<file path="src/rtl/interrupt_ctrl.sv">
// interrupt_ctrl: CPU-side interrupt receiver. Captures rising edges on the
// request lines, arbitrates by fixed priority (highest index wins) against the
// currently running level, and redirects the CPU at instruction boundaries.
// Supports nesting up to NUM_IRQ levels, with one saved return PC per level.
module interrupt_ctrl #(
   parameter int          NUM_IRQ    = 3,
   parameter logic [31:0] VEC_BASE   = 32'h0000_0100,
   parameter logic [31:0] VEC_STRIDE = 32'h0000_0040
) (
   input  logic               clk,
   input  logic               clr,
   input  logic [NUM_IRQ-1:0] irq_in,
   input  logic               int_en,
   input  logic               insn_boundary,
   input  logic [31:0]        pc_next,
   input  logic               eret,
   output logic               take,
   output logic [31:0]        vector,
   output logic [31:0]        epc,
   output logic [NUM_IRQ-1:0] running,
   output logic [NUM_IRQ-1:0] pending
);

   localparam int IW = (NUM_IRQ > 1) ? $clog2(NUM_IRQ) : 1;

   logic [NUM_IRQ-1:0] irq_d_q;
   logic [NUM_IRQ-1:0] pending_q, pending_d;
   logic [NUM_IRQ-1:0] running_q, running_d;
   logic               take_q, take_d;
   logic [31:0]        vector_q, vector_d;
   logic [31:0]        epc_slot_q [NUM_IRQ];
   logic [31:0]        epc_slot_d [NUM_IRQ];

   logic [NUM_IRQ-1:0] irq_edge;
   logic               ceil_vld;
   logic [IW-1:0]      ceil_idx;
   logic               cand_vld;
   logic [IW-1:0]      cand_idx;
   logic               take_dec;
   logic               eret_do;

   // Ceiling: highest running level; nothing running means any pending line may preempt.
   always_comb begin
      ceil_vld = 1'b0;
      ceil_idx = '0;
      for (int i = 0; i < NUM_IRQ; i++) begin
         if (running_q[i]) begin
            ceil_vld = 1'b1;
            ceil_idx = IW'(i);
         end
      end
   end

   // Candidate: highest-index pending line strictly above the ceiling.
   always_comb begin
      cand_vld = 1'b0;
      cand_idx = '0;
      for (int i = 0; i < NUM_IRQ; i++) begin
         if (pending_q[i] && (!ceil_vld || (i > int'(ceil_idx)))) begin
            cand_vld = 1'b1;
            cand_idx = IW'(i);
         end
      end
   end

   // Next-state: eret beats take, and a fresh edge beats the pending clear on take.
   always_comb begin
      irq_edge   = irq_in & ~irq_d_q;
      eret_do    = eret & ceil_vld;
      take_dec   = insn_boundary & int_en & ~eret & ~take_q & cand_vld;
      pending_d  = pending_q;
      running_d  = running_q;
      take_d     = take_dec;
      vector_d   = vector_q;
      epc_slot_d = epc_slot_q;
      if (take_dec) begin
         pending_d[cand_idx]  = 1'b0;
         running_d[cand_idx]  = 1'b1;
         vector_d             = VEC_BASE + (32'(cand_idx) * VEC_STRIDE);
         epc_slot_d[cand_idx] = pc_next;
      end
      if (eret_do) begin
         running_d[ceil_idx] = 1'b0;
      end
      pending_d = pending_d | irq_edge;
   end

   // State registers; reset clears everything, including requests in flight.
   always_ff @(posedge clk or negedge clr) begin
      if (!clr) begin
         irq_d_q   <= '0;
         pending_q <= '0;
         running_q <= '0;
         take_q    <= 1'b0;
         vector_q  <= VEC_BASE;
         for (int i = 0; i < NUM_IRQ; i++) begin
            epc_slot_q[i] <= '0;
         end
      end else begin
         irq_d_q   <= irq_in;
         pending_q <= pending_d;
         running_q <= running_d;
         take_q    <= take_d;
         vector_q  <= vector_d;
         for (int i = 0; i < NUM_IRQ; i++) begin
            epc_slot_q[i] <= epc_slot_d[i];
         end
      end
   end

   assign take    = take_q;
   assign vector  = vector_q;
   assign running = running_q;
   assign pending = pending_q;
   assign epc     = ceil_vld ? epc_slot_q[ceil_idx] : 32'h0;

endmodule

</file>
<file path="config.mk">
export PLATFORM = ihp-sg13g2
export DESIGN_NAME = interrupt_ctrl
export DESIGN_NICKNAME = d
export VERILOG_FILES = /design/src/rtl/interrupt_ctrl.sv
export SDC_FILE = /design/constraint.sdc
export NUM_CORES = 1
export LEC_CHECK = 0
export ABC_AREA = 0
export BUFFER_PORTS_ARGS = -buffer_cell sg13g2_buf_2
export CORE_ASPECT_RATIO = 0.8
export CORE_UTILIZATION = 50
export CTS_BUF_LIST = sg13g2_buf_16
export DETAILED_ROUTE_END_ITERATION = 10
export GPL_ROUTABILITY_DRIVEN = 0
export PLACE_DENSITY = 0.76
export REMOVE_ABC_BUFFERS = 1
export SLEW_MARGIN = 20
export SYNTH_ARGS = -nofsm -noshare
export SYNTH_HDL_FRONTEND = slang
export SYNTH_SLANG_ARGS = --single-unit
</file>
<file path="constraint.sdc">
create_clock -name clk -period 1.75 [get_ports clk]
set_input_delay 0.0875 -clock clk [delete_from_list [all_inputs] [get_ports clk]]
set_output_delay 0.0875 -clock clk [all_outputs]
set_load 0.005 [all_outputs]
</file>
==> results of run 1 <==
[worst max-delay path, cell delays in order, from the launching register on]
cell and delay (ns):
dfrbpq_1 0.25, buf_1 0.18, buf_1 0.18, buf_2 0.16
buf_2 0.15, a22oi_1 0.10, o21ai_1 0.13, buf_2 0.11
[power by group through the flow]
stage          logic [mW]  registers (mW)  clock network, mW
2_1_floorplan       0.400            4.33                  0
3_3_place_gp        0.622            4.37                  0
3_5_place_dp        0.651            4.39                  0
4_1_cts             0.661            4.37               2.12
5_1_grt             0.734            4.42               2.21
6_report            0.657            4.37               2.09
[routing by layer]
layer | track usage (%) | share of wire, % | up-vias
Metal1 | - | - | 1690
Metal2 | 19.1 | 52 | 1491
Metal3 | 13.0 | 47 | 36
Metal4 | 0 | 0.87 | 0
Metal5 | 0 | 0 | -
[final cells by class]
type	count	area share, %
Sequential cell	108	50.6
Clock inverter	4	0.208
Inverter	8	0.416
Timing Repair Buffer	137	11.4
Multi-Input combinational cell	223	27.9
Tie cell	30	2.08
Clock buffer	17	7.37
[kinds of logic after synthesis]
| family | after synthesis | synth area share [%] |
|---|---|---|
| compound gates | 79 | 9.01 |
| buf+inv | 62 | 5.76 |
| flops | 108 | 60.6 |
| mux | 96 | 20.0 |
| other cells | 2 | 0.166 |
| simple gates | 48 | 4.45 |
[worst max path at each step]
stage	start	endpoint	slack, ns
after global routing	running[1]$_DFF_PN0_	epc[29]	0.007
after global placement	take$_DFF_PN0_	epc_slot_q[16]$_DFFE_PN0P_	0.34
after detailed placement	take$_DFF_PN0_	epc_slot_q[37]$_DFFE_PN0P_	0.25
final	running[1]$_DFF_PN0_	epc[29]	0.19
after CTS	running[1]$_DFF_PN0_	epc[29]	0.04
after floorplan	running[2]$_DFF_PN0_	epc_slot_q[32]$_DFFE_PN0P_	-0.53
[registers in the layout (all words and copies together) (netlist names)]
signal      flops
epc_slot_q     96
irq_d_q         3
pending         3
running         3
take            1
vector          2
[cells in the final DEF, fill, tap and decap left out]
cell type / count
mux2_1: 96
a21oi_1: 2
dlygate4sd3_1: 3
a21o_1: 3
nor3_1: 1
a22oi_1: 33
buf_16: 17
nand3b_1: 2
inv_1: 12
buf_8: 1
tiehi: 1
nor2b_1: 1
nand2b_1: 4
nor3_2: 1
dfrbpq_1: 108
and2_1: 1
nand2_1: 34
nor2_1: 2
buf_1: 46
tielo: 29
nor2_2: 2
buf_2: 87
o21ai_1: 41
[repair_timing]
item,CTS,global route
hold buffers,3,0
endpoints found under the setup margin,0,8
resized for setup,0,2
hold endpoints to repair,3,0
[per-stage QoR]
stage	cells	setup TNS, ns	utilization [%]	setup WS (ns)
floorplan	369	-29.48	-	-0.530
detailed placement	503	0	57.5	0.254
CTS	527	0	62.6	0.0400
global placement	503	0	57.5	0.344
global route	527	0	62.6	0.00704
finish	527	0	62.6	0.185
==> impl_metrics.py, run 1 <==
metrics = {
    "sta": {
        "drv_fanout": 1,
        "worst_slew_pin_slew_ns": 0.370,
        "drv_slew": 0,
        "period_needed_ns": 1.56,
        "setup_violations": 0,
        "hold_viol": 0,
        "relSlewSlack_pct": 85.3,
        "worst_hold_slack_ns": 0.0207,
        "rsz0062_at_grt": "false",
        "finClkSkew_ns": 0.00810,
        "fin_crit_sh_pct": 89.4,
        "max_freq_mhz": 639,
    },
    "floorplanning": {
        "nWellTaps": 0,
        "rows": 30,
        "die_h_um": 153,
        "core_area_sq_um": 16700,
        "die_x_um": 183,
        "initial_core_util_pct": 52.2,
        "ioPinCount": 111,
        "dieArea_sq_um": 28000,
    },
    "finish": {
        "syn_to_final_growth_pct": 19.9,
        "area.sequential_sq_um": 5290,
        "fin_area_sq_um": 10500,
        "fill_cells": 795,
        "multiInputGateArea_sq_um": 2920,
        "antenna_cells": 0,
        "drive_gt1_share_pct": 20.5,
        "fin_nets": 565,
    },
    "logic_synthesis": {
        "synth.most_common_cell": "dfrbpq_1",
        "yosysTopAreaCell": "dfrbpq_1",
        "synth_seq_cells": 108,
        "synth_common_cells": "dfrbpq_1 (108), mux2_1 (96), buf_1 (44), o21ai_1 (41), nand2_1 (34)",
        "ys_top_cells_by_area": "dfrbpq_1 (61%), mux2_1 (20%), o21ai_1 (4.3%)",
        "synth_area_sq_um": 8730,
        "seq_area_frac_synth_pct": 60.6,
        "syn_inst": 395,
        "yosysWarnings": 1,
        "syn_avg_cell_area_sq_um": 22.1,
        "ys_types": 22,
        "synth_top_flop_cell": "dfrbpq_1",
        "synth_top_cell_area_share_pct": 60.6,
    },
    "critical_path": {
        "worstPathArrival_ns": 1.48,
        "reg2reg_to": "epc_slot_q[37]$_DFFE_PN0P_",
        "cp_max_fo": 8,
        "rrSetupSlack_ns": 0.25,
        "worstSetupEndpointType": "primary output",
        "rr_startpoint": "take$_DFF_PN0_",
        "critPathKind": "reg2out",
        "reg2reg_depth": 5,
        "critPathLaunchType": "register",
        "required_ns": 1.66,
    },
    "power_and_ir_drop": {
        "switching_share_pct": 16.2,
        "switching_power_mw": 1.15,
        "p_per_area_nw_per_um2": 681,
        "combPwrFrac_pct": 9.2,
        "p_int_mw": 5.96,
        "clock_power_share_pct": 29.4,
        "p_leak_nw": 469,
        "seqPwrFrac_pct": 61.4,
        "vdd_ir_drop_max_v": 0.00618,
        "total_power_mw": 7.12,
    },
    "run_status": {
        "failed_checks": "max-fanout violations",
        "status": "finished, violations left",
    },
    "clock_tree": {
        "cts_buffer_depth": 2,
        "clk_latency_ns": 0.22,
        "clockRootBuffer": "buf_16",
        "clkTransAtPathRegs_ns": 0.03,
        "cts_tree": "done",
        "htree_levels": 4,
        "cts_setup_buffers": 0,
        "cts_inserted_buffers": 17,
        "clock_sinks": 108,
    },
    "hold_path": {
        "hold_depth": 2,
        "min_path_type": "in2reg",
        "min_from": "eret",
        "min_to": "running[2]$_DFF_PN0_",
    },
    "route": {
        "viasPerCell": 6.10,
        "ant_nets": 0,
        "vias": 3217,
        "drc": 0,
        "metal4_wirelength_um": 140,
        "drt-metal2-wl_um": 8390,
        "wl_metal3_um": 7500,
        "wl_per_cell_um": 30.4,
        "drt-total-wl_um": 16000,
        "dr.pass1.iters": 4,
        "drt_iter0_drc": 157,
    },
    "place": {
        "dp_hpwl_um": 12400,
        "dpl_cell_area_sq_um": 9610,
        "numPortBuffers": 80,
    },
    "global_route": {
        "grt_start_max_net_pins": 17,
        "gr-total-overflow": 0,
        "gr-usage-all-layers_pct": 7.87,
        "grt_pass1_vias": 3617,
        "antenna_found_initial": 0,
        "grt_pass1_wl_um": 25000,
    },
    "flow_run": {
        "drv_cap": 0,
    },
}
Note: power is estimated with default switching activity, not from simulation.
==> run 2: changes to the inputs <==
CORE_ASPECT_RATIO = not set   (was 0.8)
SETUP_SLACK_MARGIN = 0.02   (was not set)
==> run 2 against run 1 <==
  * The run still ends with max-fanout violations unresolved
  * Hold slack better by 0.064 ns
  * Wire length down 5.3%
  * Non-clock buffer count down 2
  * Core utilization down 0.62 points
  * Setup slack worse by 0.012 ns
  * Cell area up 0.16%
  * Sequential share of layout area down 0.079 points
  * Critical endpoint is now epc[10]
  * Largest cell class unchanged
  * Largest power group unchanged
==> impl_metrics.py, run 2 (same netlist as run 1, synthesis figures left out) <==
metrics = {
    "flow_run": {
        "drv_cap": 0,
    },
    "clock_tree": {
        "cts_tree": "done",
        "clkTransAtPathRegs_ns": 0.03,
        "cts_buffer_depth": 2,
        "clock_sinks": 108,
        "cts_setup_buffers": 0,
        "clockRootBuffer": "buf_16",
        "htree_levels": 4,
        "cts_inserted_buffers": 17,
        "clk_latency_ns": 0.21,
    },
    "floorplanning": {
        "rows": 34,
        "core_area_sq_um": 16900,
        "nWellTaps": 0,
        "initial_core_util_pct": 51.6,
        "dieArea_sq_um": 27900,
        "die_x_um": 167,
        "ioPinCount": 111,
        "die_h_um": 167,
    },
    "sta": {
        "drv_slew": 0,
        "finalWorstSetupSlack_ns": 0.174,
        "worst_slew_pin_slew_ns": 0.275,
        "hold_viol": 0,
        "relSlewSlack_pct": 89.0,
        "finClkSkew_ns": 0.00284,
        "fin_crit_sh_pct": 90.1,
        "max_freq_mhz": 634,
        "setup_tns_ns": 0,
        "setup_violations": 0,
        "period_needed_ns": 1.58,
        "rsz0062_at_grt": "false",
        "drv_fanout": 1,
    },
    "route": {
        "dr.max_layer_used": "Metal4",
        "drc": 0,
        "metal4_wirelength_um": 201,
        "drt_iter0_drc": 131,
        "wl_per_cell_um": 28.9,
        "drt-metal2-wl_um": 8600,
        "viasPerCell": 5.99,
        "wl_metal3_um": 6380,
        "vias": 3144,
        "drt-total-wl_um": 15200,
        "ant_nets": 0,
        "dr.pass1.iters": 4,
    },
    "critical_path": {
        "critPathKind": "reg2out",
        "path_common_cell": "buf_1",
        "cp_max_fo": 8,
        "worstSetupEndpointType": "primary output",
        "critical-path-max-stage-delay_ns": 0.24,
        "critPathLaunchType": "register",
        "critical_path.cell_chain": "buf_1 -> nor2b_1 -> buf_1 -> buf_1 -> a22oi_1 -> o21ai_1 -> buf_2",
        "cpMaxStageDelayCell": "dfrbpq_1",
        "critical_path.top_delay_family": "buffers and inverters",
        "required_ns": 1.66,
        "worst-path-buf-inv": 4,
        "worstPathArrival_ns": 1.49,
    },
    "place": {
        "numPortBuffers": 80,
        "dp.cells": 500,
        "post-place-ws_ns": 0.269,
        "dp_hpwl_um": 11600,
    },
    "finish": {
        "layout.cells.most_common": "dfrbpq_1",
        "final_cell_mix": "dfrbpq_1 (108), mux2_1 (96), buf_2 (90)",
        "drive_gt1_share_pct": 21.3,
        "antenna_cells": 0,
        "largest_register": "epc_slot_q",
        "syn_to_final_growth_pct": 20.0,
        "fin_nets": 563,
        "largest_register_ffs": 96,
        "fin_cells": 525,
        "fill_cells": 801,
    },
    "global_route": {
        "grt_pass1_wl_um": 23600,
        "gr-usage-all-layers_pct": 7.51,
        "gr-total-overflow": 0,
        "antenna_found_initial": 0,
        "grt_pass1_vias": 3443,
        "grt_start_max_net_pins": 17,
    },
    "hold_path": {
        "min_path_type": "in2async",
    },
    "power_and_ir_drop": {
        "vdd_ir_drop_max_v": 0.00496,
        "p_leak_nw": 484,
        "p_per_area_nw_per_um2": 676,
        "total_power_mw": 7.09,
    },
    "run_status": {
        "status": "finished, violations left",
        "failed_checks": "max-fanout violations",
    },
}
[run 2: worst reg2reg max path, stage delays in order, from the launching register on]
cell and delay, ns:
dfrbpq_1 0.17, nand3b_1 0.14, nand2b_1 0.25, nor2_2 0.27, buf_1 0.30, mux2_1 0.22
[run 2: area by class of cell]
cell class	instances	area [sq um]	share of cell area [%]
clock buffers	17	771	7.36
clock inverters	4	21.8	0.208
inverters	8	43.5	0.416
multi-input cells	223	2920	27.9
flip-flops and latches	108	5290	50.5
tie cells	30	218	2.08
repair buffers	135	1210	11.6
[run 2: final timing paths]
path                            slack, ns  cells after the start                          to                 start
worst max-delay path                 0.17                      7                     epc[10]  running[1]$_DFF_PN0_
worst min-delay path                 0.08                      1        irq_d_q[1]$_DFF_PN0_                   clr
worst max register to register       0.28                      5  epc_slot_q[28]$_DFFE_PN0P_        take$_DFF_PN0_
worst min register to register       0.26                      1        pending[1]$_DFF_PN0_  irq_d_q[1]$_DFF_PN0_
max in group asynchronous            1.02                      4  epc_slot_q[82]$_DFFE_PN0P_                   clr
min in group clk                     0.08                      2  epc_slot_q[67]$_DFFE_PN0P_            pc_next[3]
[run 2: what timing repair did]
| action | in CTS | in global routing |
|---|---|---|
| hold endpoints to repair | 4 | 0 |
| hold buffers | 4 | 0 |
| endpoints found under the setup margin | 0 | 4 |
| gates resized for setup | 0 | 3 |
[run 2: report_power, final]
group	total (mW)	switching [mW]	internal [mW]
sequential	4.36	0.204	4.15
clock	2.09	0.677	1.41
combinational	0.642	0.241	0.401
[run 2: layer usage]
layer | GRT usage, % | up-vias
Metal5 | 0 | -
Metal4 | 0 | 0
Metal3 | 11.2 | 33
Metal2 | 19.9 | 1436
Metal1 | - | 1675
[run 2: stage by stage]
stage | area (sq um) | utilization (%) | hold slack, ns
after floorplan | 8470 | - | 0.120
after global placement | 9610 | 56.9 | 0.184
after detailed placement | 9610 | 56.9 | 0.186
after CTS | 10500 | 61.9 | 0.0584
after global routing | 10500 | 62.0 | 0.0574
final | 10500 | 62.0 | 0.0844
==> run 3: changes to the inputs <==
CORE_UTILIZATION = 40   (was 50)
PLACE_DENSITY = not set   (was 0.76)
==> run 3 against run 2 <==
  * The flow still finishes with violations (max-fanout violations)
  * Final cell count up 1.3%
  * Total power up 0.30%
  * Die area up 20%
  * Count of clock-buffer cells in the layout unchanged
  * Critical path type is now in2reg
  * Largest cell class unchanged
==> impl_metrics.py, run 3 (same netlist as run 1, synthesis figures left out) <==
metrics = {
    "clock_tree": {
        "clkTransAtPathRegs_ns": 0.03,
        "htree_levels": 4,
        "clockRootBuffer": "buf_16",
        "cts_buffer_depth": 2,
        "cts_setup_buffers": 0,
        "cts_tree": "done",
        "clk_latency_ns": 0.22,
        "clock_sinks": 108,
        "cts_inserted_buffers": 17,
    },
    "power_and_ir_drop": {
        "vdd_ir_drop_max_v": 0.00952,
        "p_per_area_nw_per_um2": 675,
        "p_leak_nw": 742,
        "total_power_mw": 7.11,
    },
    "critical_path": {
        "critPathKind": "in2reg",
        "reg2reg_to": "epc_slot_q[47]$_DFFE_PN0P_",
        "cp-endpoint": "epc_slot_q[47]$_DFFE_PN0P_",
        "reg2reg_depth": 5,
        "worst-path-buf-inv": 3,
        "critical-path-max-stage-delay_ns": 0.37,
        "cpMaxStageDelayCell": "nor3_2",
        "worstSetupStartpoint": "eret",
        "rr_startpoint": "take$_DFF_PN0_",
        "critPathLaunchType": "input port",
        "critical_path.top_delay_family": "buffers and inverters",
        "cp_max_fo": 8,
        "required_ns": 1.85,
        "worstPathArrival_ns": 1.66,
        "worst-path-stages": 7,
        "path_common_cell": "buf_2",
        "worstSetupEndpointType": "register",
        "rrSetupSlack_ns": 0.22,
        "critical_path.cell_chain": "dlygate4sd3_1 -> buf_2 -> nor2_1 -> nand2b_1 -> nor3_2 -> buf_2 -> mux2_1",
    },
    "floorplanning": {
        "nWellTaps": 0,
        "die_x_um": 183,
        "ioPinCount": 111,
        "rows": 38,
        "dieArea_sq_um": 33400,
        "initial_core_util_pct": 41.2,
        "core_area_sq_um": 21200,
        "die_h_um": 183,
    },
    "sta": {
        "setup_violations": 0,
        "max_freq_mhz": 638,
        "drv_fanout": 1,
        "hold_viol": 0,
        "fin_crit_sh_pct": 89.6,
        "period_needed_ns": 1.57,
        "setup_tns_ns": 0,
        "relSlewSlack_pct": 85.6,
        "drv_slew": 0,
        "worst_hold_slack_ns": 0.0805,
        "finClkSkew_ns": 0.00553,
        "finalWorstSetupSlack_ns": 0.183,
        "worst_slew_pin_slew_ns": 0.362,
        "rsz0062_at_grt": "false",
    },
    "global_route": {
        "use_metal4_pct": 0,
        "use_metal3_pct": 11.2,
        "busiest_layer": "Metal2",
        "grt_pass1_wl_um": 24900,
        "grt_pass1_vias": 3676,
        "gr-total-overflow": 0,
        "grt_start_max_net_pins": 17,
        "grt_use_metal2_pct": 15.6,
        "gr-usage-all-layers_pct": 6.59,
        "antenna_found_initial": 0,
    },
    "finish": {
        "fin_nets": 570,
        "largest_register_ffs": 96,
        "final_cell_mix": "dfrbpq_1 (108), mux2_1 (96), buf_2 (89)",
        "layout.cells.most_common": "dfrbpq_1",
        "antenna_cells": 0,
        "utilization_pct": 49.7,
        "largest_register": "epc_slot_q",
        "syn_to_final_growth_pct": 20.6,
        "drive_gt1_share_pct": 21.1,
    },
    "run_status": {
        "status": "finished, violations left",
        "failed_checks": "max-fanout violations",
    },
    "flow_run": {
        "drv_cap": 0,
    },
    "route": {
        "wl_per_cell_um": 30.1,
        "drc": 0,
        "vias": 3180,
        "drt-total-wl_um": 16000,
        "drt_iter0_drc": 169,
        "dr.pass1.iters": 4,
        "viasPerCell": 5.98,
        "ant_nets": 0,
    },
    "hold_path": {
        "min_path_type": "in2reg",
    },
    "place": {
        "dp_hpwl_um": 12300,
        "numPortBuffers": 80,
        "post-place-ws_ns": 0.192,
    },
}
[run 3: cell count changes in the layout (fill, tap and decap cells not counted), sizes merged]
cell,delta
buf,+7
[run 3: power breakdown]
group / switching (mW) / internal [mW] / total, mW
logic: 0.242 / 0.403 / 0.645
registers: 0.209 / 4.15 / 4.36
clock network: 0.691 / 1.41 / 2.10
[run 3: how the worst min path moves through the flow]
stage	depth (start not counted)	end	slack (ns)	start
floorplan	0	irq_d_q[0]$_DFF_PN0_	0.12	irq_in[0]
global placement	1	irq_d_q[1]$_DFF_PN0_	0.19	irq_in[1]
detailed placement	1	irq_d_q[1]$_DFF_PN0_	0.18	irq_in[1]
CTS	2	epc_slot_q[53]$_DFFE_PN0P_	0.05	pc_next[21]
global route	2	epc_slot_q[53]$_DFFE_PN0P_	0.06	pc_next[21]
finish	2	epc_slot_q[53]$_DFFE_PN0P_	0.08	pc_next[21]
[run 3: per-stage QoR]
step	cell area, sq um	instances
after global placement	9670	507
after CTS	10500	532
after global routing	10500	532
after detailed placement	9670	507
final	10500	532
after floorplan	8470	369
[run 3: layout make-up]
class	count	area (sq um)
inverters	8	43.5
fillers	1155	10600
clock inverters	4	21.8
clock buffers	17	771
multi-input cells	223	2920
repair buffers	142	1260
flip-flops and latches	108	5290
tie cells	30	218
[run 3: routing by layer]
layer   share of wire, %  wire length (um)  up-vias
Metal1                 -                 -     1693
Metal3                47              7470       20
Metal5                 0                 0        -
Metal2                53              8460     1467
Metal4              0.45                72        0
[run 3: timing repair]
item                                    in CTS  in global routing
gates resized for setup                      0                  1
hold endpoints to repair                     4                  0
endpoints found under the setup margin       0                  1
hold buffers                                 4                  0
